<file path="src/rtl/clasificador_rechazo.sv">
// clasificador_rechazo
//   Downstream stage of the inspection FSM. Consumes the 2-bit verdict E,
//   counts approved/rejected products and fires the reject diverter once the
//   product has travelled the conveyor delay. It raises a sticky alarm on a
//   run of consecutive rejects and a sticky error when rejects arrive faster
//   than the diverter can serve them (one in service plus one queued).
//
//   Build option: define CLASIF_SATURATE_EN to make cnt_ok/cnt_rej saturate
//   at 2**CNT_W-1. Without it both counters wrap modulo 2**CNT_W.
//
// Ports
//   clk          in   rising-edge clock
//   reset_n      in   asynchronous active-low reset
//   E            in   verdict: 00 none, 01 advance, 10 rejected, 11 approved
//   clr          in   sync clear of counters, consec run, alarm, err_ovf
//   diverter     out  actuator push (registered, high while in PUSH)
//   cnt_ok       out  approved count
//   cnt_rej      out  rejected count
//   alarm        out  sticky: ALARM_TH consecutive rejects seen
//   err_ovf      out  sticky: reject arrived while one was already queued
//   busy         out  sorter not idle or a reject is queued
//   sorter_state out  IDLE 00, WAIT 01, PUSH 10, GUARD 11
module clasificador_rechazo #(
  parameter int DELAY     = 4,
  parameter int PULSE_LEN = 3,
  parameter int ALARM_TH  = 3,
  parameter int CNT_W     = 8
) (
  input  logic             clk,
  input  logic             reset_n,
  input  logic [1:0]       E,
  input  logic             clr,
  output logic             diverter,
  output logic [CNT_W-1:0] cnt_ok,
  output logic [CNT_W-1:0] cnt_rej,
  output logic             alarm,
  output logic             err_ovf,
  output logic             busy,
  output logic [1:0]       sorter_state
);

  localparam logic [1:0] S_IDLE  = 2'b00;
  localparam logic [1:0] S_WAIT  = 2'b01;
  localparam logic [1:0] S_PUSH  = 2'b10;
  localparam logic [1:0] S_GUARD = 2'b11;

  localparam int TMAX = (DELAY > PULSE_LEN) ? DELAY : PULSE_LEN;
  localparam int TW   = $clog2(TMAX + 1);
  localparam int CW   = $clog2(ALARM_TH + 1);

  localparam logic [TW-1:0] T_DLY = TW'(DELAY - 1);
  localparam logic [TW-1:0] T_PLS = TW'(PULSE_LEN - 1);
  localparam logic [CW-1:0] C_TH  = CW'(ALARM_TH);

  logic [1:0]    state, state_nxt;
  logic [TW-1:0] tmr, tmr_nxt;
  logic          pending, pending_nxt;
  logic          ovf;
  logic [CW-1:0] consec, consec_nxt;
  logic          rej, ok;

  assign rej = (E == 2'b10);
  assign ok  = (E == 2'b11);

  function automatic logic [CNT_W-1:0] bump(input logic [CNT_W-1:0] v);
`ifdef CLASIF_SATURATE_EN
    return (&v) ? v : v + 1'b1;
`else
    return v + 1'b1;
`endif
  endfunction

  // Sorter FSM plus single-entry reject queue.
  always_comb begin
    state_nxt   = state;
    tmr_nxt     = tmr;
    pending_nxt = pending;
    ovf         = 1'b0;
    case (state)
      S_IDLE: begin
        if (rej) begin
          state_nxt = S_WAIT;
          tmr_nxt   = T_DLY;
        end
      end
      S_WAIT: begin
        if (tmr == '0) begin
          state_nxt = S_PUSH;
          tmr_nxt   = T_PLS;
        end else begin
          tmr_nxt = tmr - 1'b1;
        end
      end
      S_PUSH: begin
        if (tmr == '0) state_nxt = S_GUARD;
        else           tmr_nxt   = tmr - 1'b1;
      end
      default: begin
        // GUARD exit: serve the queued reject first. A fresh reject on this
        // edge with the queue empty starts directly, which times it exactly
        // as if it had been queued and released on this same edge. With the
        // queue full the fresh reject is dropped and flagged.
        if (pending) begin
          state_nxt   = S_WAIT;
          tmr_nxt     = T_DLY;
          pending_nxt = 1'b0;
          ovf         = rej;
        end else if (rej) begin
          state_nxt = S_WAIT;
          tmr_nxt   = T_DLY;
        end else begin
          state_nxt = S_IDLE;
        end
      end
    endcase
    if (rej && (state == S_WAIT || state == S_PUSH)) begin
      if (pending) ovf         = 1'b1;
      else         pending_nxt = 1'b1;
    end
  end

  // Consecutive-reject run, saturating at the alarm threshold.
  always_comb begin
    consec_nxt = consec;
    if (rej) begin
      if (consec != C_TH) consec_nxt = consec + 1'b1;
    end else if (ok) begin
      consec_nxt = '0;
    end
  end

  always_ff @(posedge clk or negedge reset_n) begin
    if (!reset_n) begin
      state    <= S_IDLE;
      tmr      <= '0;
      pending  <= 1'b0;
      diverter <= 1'b0;
    end else begin
      state    <= state_nxt;
      tmr      <= tmr_nxt;
      pending  <= pending_nxt;
      diverter <= (state_nxt == S_PUSH);
    end
  end

  // Statistics; clr wins over any event in the same cycle but never touches
  // the sorter itself.
  always_ff @(posedge clk or negedge reset_n) begin
    if (!reset_n) begin
      cnt_ok  <= '0;
      cnt_rej <= '0;
      consec  <= '0;
      alarm   <= 1'b0;
      err_ovf <= 1'b0;
    end else if (clr) begin
      cnt_ok  <= '0;
      cnt_rej <= '0;
      consec  <= '0;
      alarm   <= 1'b0;
      err_ovf <= 1'b0;
    end else begin
      if (ok)  cnt_ok  <= bump(cnt_ok);
      if (rej) cnt_rej <= bump(cnt_rej);
      consec <= consec_nxt;
      if (consec_nxt == C_TH) alarm   <= 1'b1;
      if (ovf)                err_ovf <= 1'b1;
    end
  end

  assign busy         = (state != S_IDLE) || pending;
  assign sorter_state = state;

endmodule

</file>
<file path="config.mk">
export PLATFORM = ihp-sg13g2
export DESIGN_NAME = clasificador_rechazo
export DESIGN_NICKNAME = d
export VERILOG_FILES = /design/src/rtl/clasificador_rechazo.sv
export SDC_FILE = /design/constraint.sdc
export NUM_CORES = 1
export LEC_CHECK = 0
export BUFFER_PORTS_ARGS = -buffer_cell sg13g2_buf_4
export CELL_PAD_IN_SITES_DETAIL_PLACEMENT = 0
export CELL_PAD_IN_SITES_GLOBAL_PLACEMENT = 1
export CORE_MARGIN = 22
export CORE_UTILIZATION = 45
export DETAILED_ROUTE_END_ITERATION = 10
export PLACE_DENSITY_LB_ADDON = 0.1
export SLEW_MARGIN = 0
export SYNTH_ARGS = -nofsm -noshare
export SYNTH_HDL_FRONTEND = slang
export SYNTH_SLANG_ARGS = --single-unit
</file>
<file path="constraint.sdc">
create_clock -name clk -period 2.94 [get_ports clk]
set_clock_uncertainty 0.1 [all_clocks]
set_input_delay 0 -clock clk [delete_from_list [all_inputs] [get_ports clk]]
set_output_delay 0 -clock clk [all_outputs]
set_load 0.01 [all_outputs]
</file>
==> load_flow_metrics.sql <==
INSERT INTO impl_metrics (metric_group, metric, value, unit) VALUES
('sta', 'relSlewSlack', '88.1', '%'),
('drt', 'wl_metal2', '2100', 'um'),
('drt', 'detailroute.wirelength.metal4', '7', 'um'),
('floorplan', 'floorplan.tapcells', '0', ''),
('power_and_ir_drop', 'cellPowerDensity', '321', 'nW/um^2'),
('synth', 'top_cells_by_area_synth', 'sg13g2_dfrbpq_1, sg13g2_nor2_1, sg13g2_xnor2_1, sg13g2_xor2_1, sg13g2_nand2_1', ''),
('global_routing', 'first_global_vias', '996', ''),
('run_status', 'run_status', 'completed', ''),
('final_layout', 'design_area', '2860', 'um^2'),
('synth', 'post_synth_most_frequent_cells', 'sg13g2_dfrbpq_1, sg13g2_nor2_1, sg13g2_xnor2_1, sg13g2_nand2_1, sg13g2_xor2_1', ''),
('synth', 'synth.yosys.warnings', '1', ''),
('sta', 'grt_setup_unrepaired', 'false', ''),
('min_path', 'min-delay-path-class', 'reg -> reg', ''),
('cts', 'worst_skew_pair.late_latency', '0.19', 'ns'),
('run', 'max-cap-violations', '0', ''),
('global_routing', 'global_route_wire_length_before_repair', '6180', 'um'),
('power_and_ir_drop', 'vdd.ir_drop.worst', '2520', 'uV'),
('synth', 'synth_fp_nets', '133', ''),
('sta', 'fin_crit_sh', '35.6', '%'),
('worst_setup_path', 'worst_path_largest_cell_delay', '0.26', 'ns'),
('place', 'port_buffers', '26', ''),
('worst_setup_path', 'regToRegStartpoint', 'cnt_ok[0]$_DFFE_PN0P_', ''),
('sta', 'final_max_slew_viol_count', '0', ''),
('drt', 'dr_total_vias', '947', ''),
('worst_setup_path', 'path_class', 'reg -> reg', ''),
('place', 'detailedPlace.worstSlack', '1.91', 'ns'),
('synth', 'number_of_synthesized_register_bits', '27', ''),
('worst_setup_path', 'worstPathMaxFanout', '6', ''),
('cts', 'cts_tree', 'built', ''),
('floorplan', 'floorplan.die.height', '116', 'um'),
('sta', 'setup-violations-final', '0', ''),
('synth', 'synth_flop_cell', 'sg13g2_dfrbpq_1', ''),
('sta', 'whs', '0.191', 'ns'),
('final_layout', 'fill_cells', '253', ''),
('floorplan', 'floorplan.initialDensity', '47.9', '%'),
('cts', 'tritoncts_sinks', '27', ''),
('floorplan', 'top_level_ports', '27', ''),
('worst_setup_path', 'crit_start', 'cnt_ok[0]$_DFFE_PN0P_', ''),
('floorplan', 'design.die.area', '13400', 'um^2'),
('cts', 'worst_setup_hold_path_clk_slew', '0.05', 'ns'),
('synth', 'yosysUniqueCellTypes', '22', ''),
('synth', 'yosysTopAreaCell', 'sg13g2_dfrbpq_1', ''),
('final_layout', 'area_growth_syn_to_layout', '22.6', '%'),
('worst_setup_path', 'worstPathCellList', 'and4_1 -> nand4_1 -> xor2_1 -> nor2_1', ''),
('place', 'place_inst', '157', ''),
('global_routing', 'grt.total_usage', '4.17', '%'),
('drt', 'route.detailed.wl_per_inst', '22.7', 'um'),
('cts', 'cts_hold_buffers', '4', ''),
('drt', 'drt_pre_antenna_iters', '4', ''),
('sta', 'timing.fmax', '0.956', 'GHz'),
('worst_setup_path', 'crit-reg2reg-capture', 'cnt_ok[5]$_DFFE_PN0P_', ''),
('floorplan', 'placement_rows', '18', ''),
('place', 'post_dp_cell_area', '2710', 'um^2'),
('place', 'routabilityCongestion', '0.500', ''),
('sta', 'layout_min_cycle_time', '1.05', 'ns'),
('synth', 'synth.cell_area', '2330', 'um^2'),
('sta', 'final_ws_setup', '1.89', 'ns'),
('worst_setup_path', 'cp_data_arrival_time', '1.02', 'ns'),
('cts', 'cts_resized', '0', ''),
('drt', 'drc_viols', '0', ''),
('sta', 'drv_fanout', '0', ''),
('cts', 'cts_made_buffers', '5', ''),
('drt', 'routed_wl', '3790', 'um'),
('drt', 'dr.max_layer_used', 'Metal4', ''),
('global_routing', 'grt_start_max_net_pins', '9', ''),
('floorplan', 'core_area', '4870', 'um^2'),
('drt', 'drt_iter0_drc', '35', ''),
('floorplan', 'die_width', '116', 'um'),
('final_layout', 'layout.nets', '173', ''),
('place', 'placed_wire_length_estimate_after_detailed_placement', '2940', 'um'),
('cts', 'clk_root_buffer_cell', 'sg13g2_buf_4', '');
layer usage:
metal	global-route usage, %	vias to the layer above
Metal1	-	527
Metal2	10.7	416
Metal3	6.50	4
Metal4	0	0
Metal5	0	-
critical path, delay by kind of cell (launching register included):
| family | cells | cell delay, ns |
|---|---|---|
| XOR/XNOR | 1 | 0.13 |
| flip-flops | 1 | 0.22 |
| AND/OR/NAND/NOR | 3 | 0.48 |
logic make-up (layout without fill, tap and decap cells):
group | after synthesis | in the layout | synth area share (%)
compound gates | 12 | 12 | 4.90
xor+xnor | 17 | 17 | 10.6
buf+inv | 6 | 45 | 2.34
flops | 27 | 27 | 56.8
simple gates | 66 | 66 | 25.4
cell type report:
class / count / area [um^2] / area share (%)
Inverter: 3 / 16.3 / 0.572
Timing Repair Buffer: 36 / 486 / 17.0
Sequential cell: 27 / 1320 / 46.3
Clock inverter: 1 / 5.44 / 0.191
Clock buffer: 5 / 72.6 / 2.54
Multi-Input combinational cell: 95 / 953 / 33.4
state kept, by name, indices dropped and copies added, names as in the netlist:
register	count
pending	1
diverter	1
alarm	1
tmr	3
sorter_state	2
cnt_rej	8
cnt_ok	8
err_ovf	1
consec	2
placed cells by master, fill, tap and decap left out:
cell type / instances
sg13g2_nor2_1: 24
sg13g2_nor4_2: 1
sg13g2_dlygate4sd3_1: 4
sg13g2_nor3_1: 5
sg13g2_xnor2_1: 9
sg13g2_inv_1: 4
sg13g2_nor2b_1: 3
sg13g2_buf_4: 31
sg13g2_dfrbpq_1: 27
sg13g2_buf_1: 6
sg13g2_xor2_1: 8
sg13g2_nand3_1: 5
sg13g2_a21oi_1: 6
sg13g2_nor2b_2: 3
sg13g2_nand4_1: 3
sg13g2_and2_1: 3
sg13g2_nand2_1: 8
sg13g2_a22oi_1: 3
sg13g2_and3_1: 1
sg13g2_and4_1: 2
sg13g2_or3_1: 2
sg13g2_nand2b_1: 6
sg13g2_o21ai_1: 3
report_power, final:
group	switching, uW	internal, uW
Sequential	32.2	562
Combinational	82.9	98.2
Clock	75.9	63.9
Total	191	725
stage by stage:
step | power, uW | util, %
2_1_floorplan | 711 | -
3_3_place_gp | 779 | 55.7
3_5_place_dp | 781 | 55.7
4_1_cts | 923 | 58.7
5_1_grt | 962 | 58.7
6_report | 916 | 58.7
worst min path at each step:
stage / cells after the start / slack [ns] / endpoint / from
global placement: 2 / 0.05 / cnt_rej[2]$_DFFE_PN0P_ / clr
global route: 1 / 0.21 / tmr[2]$_DFFE_PN0P_ / tmr[2]$_DFFE_PN0P_
CTS: 2 / 0.20 / err_ovf$_DFFE_PN0P_ / err_ovf$_DFFE_PN0P_
floorplan: 0 / -0.003 / alarm$_DFFE_PN0P_ / reset_n
detailed placement: 2 / 0.06 / cnt_rej[7]$_DFFE_PN0P_ / clr
finish: 2 / 0.19 / err_ovf$_DFFE_PN0P_ / err_ovf$_DFFE_PN0P_
No activity file was read; power rests on OpenSTA's default activity.
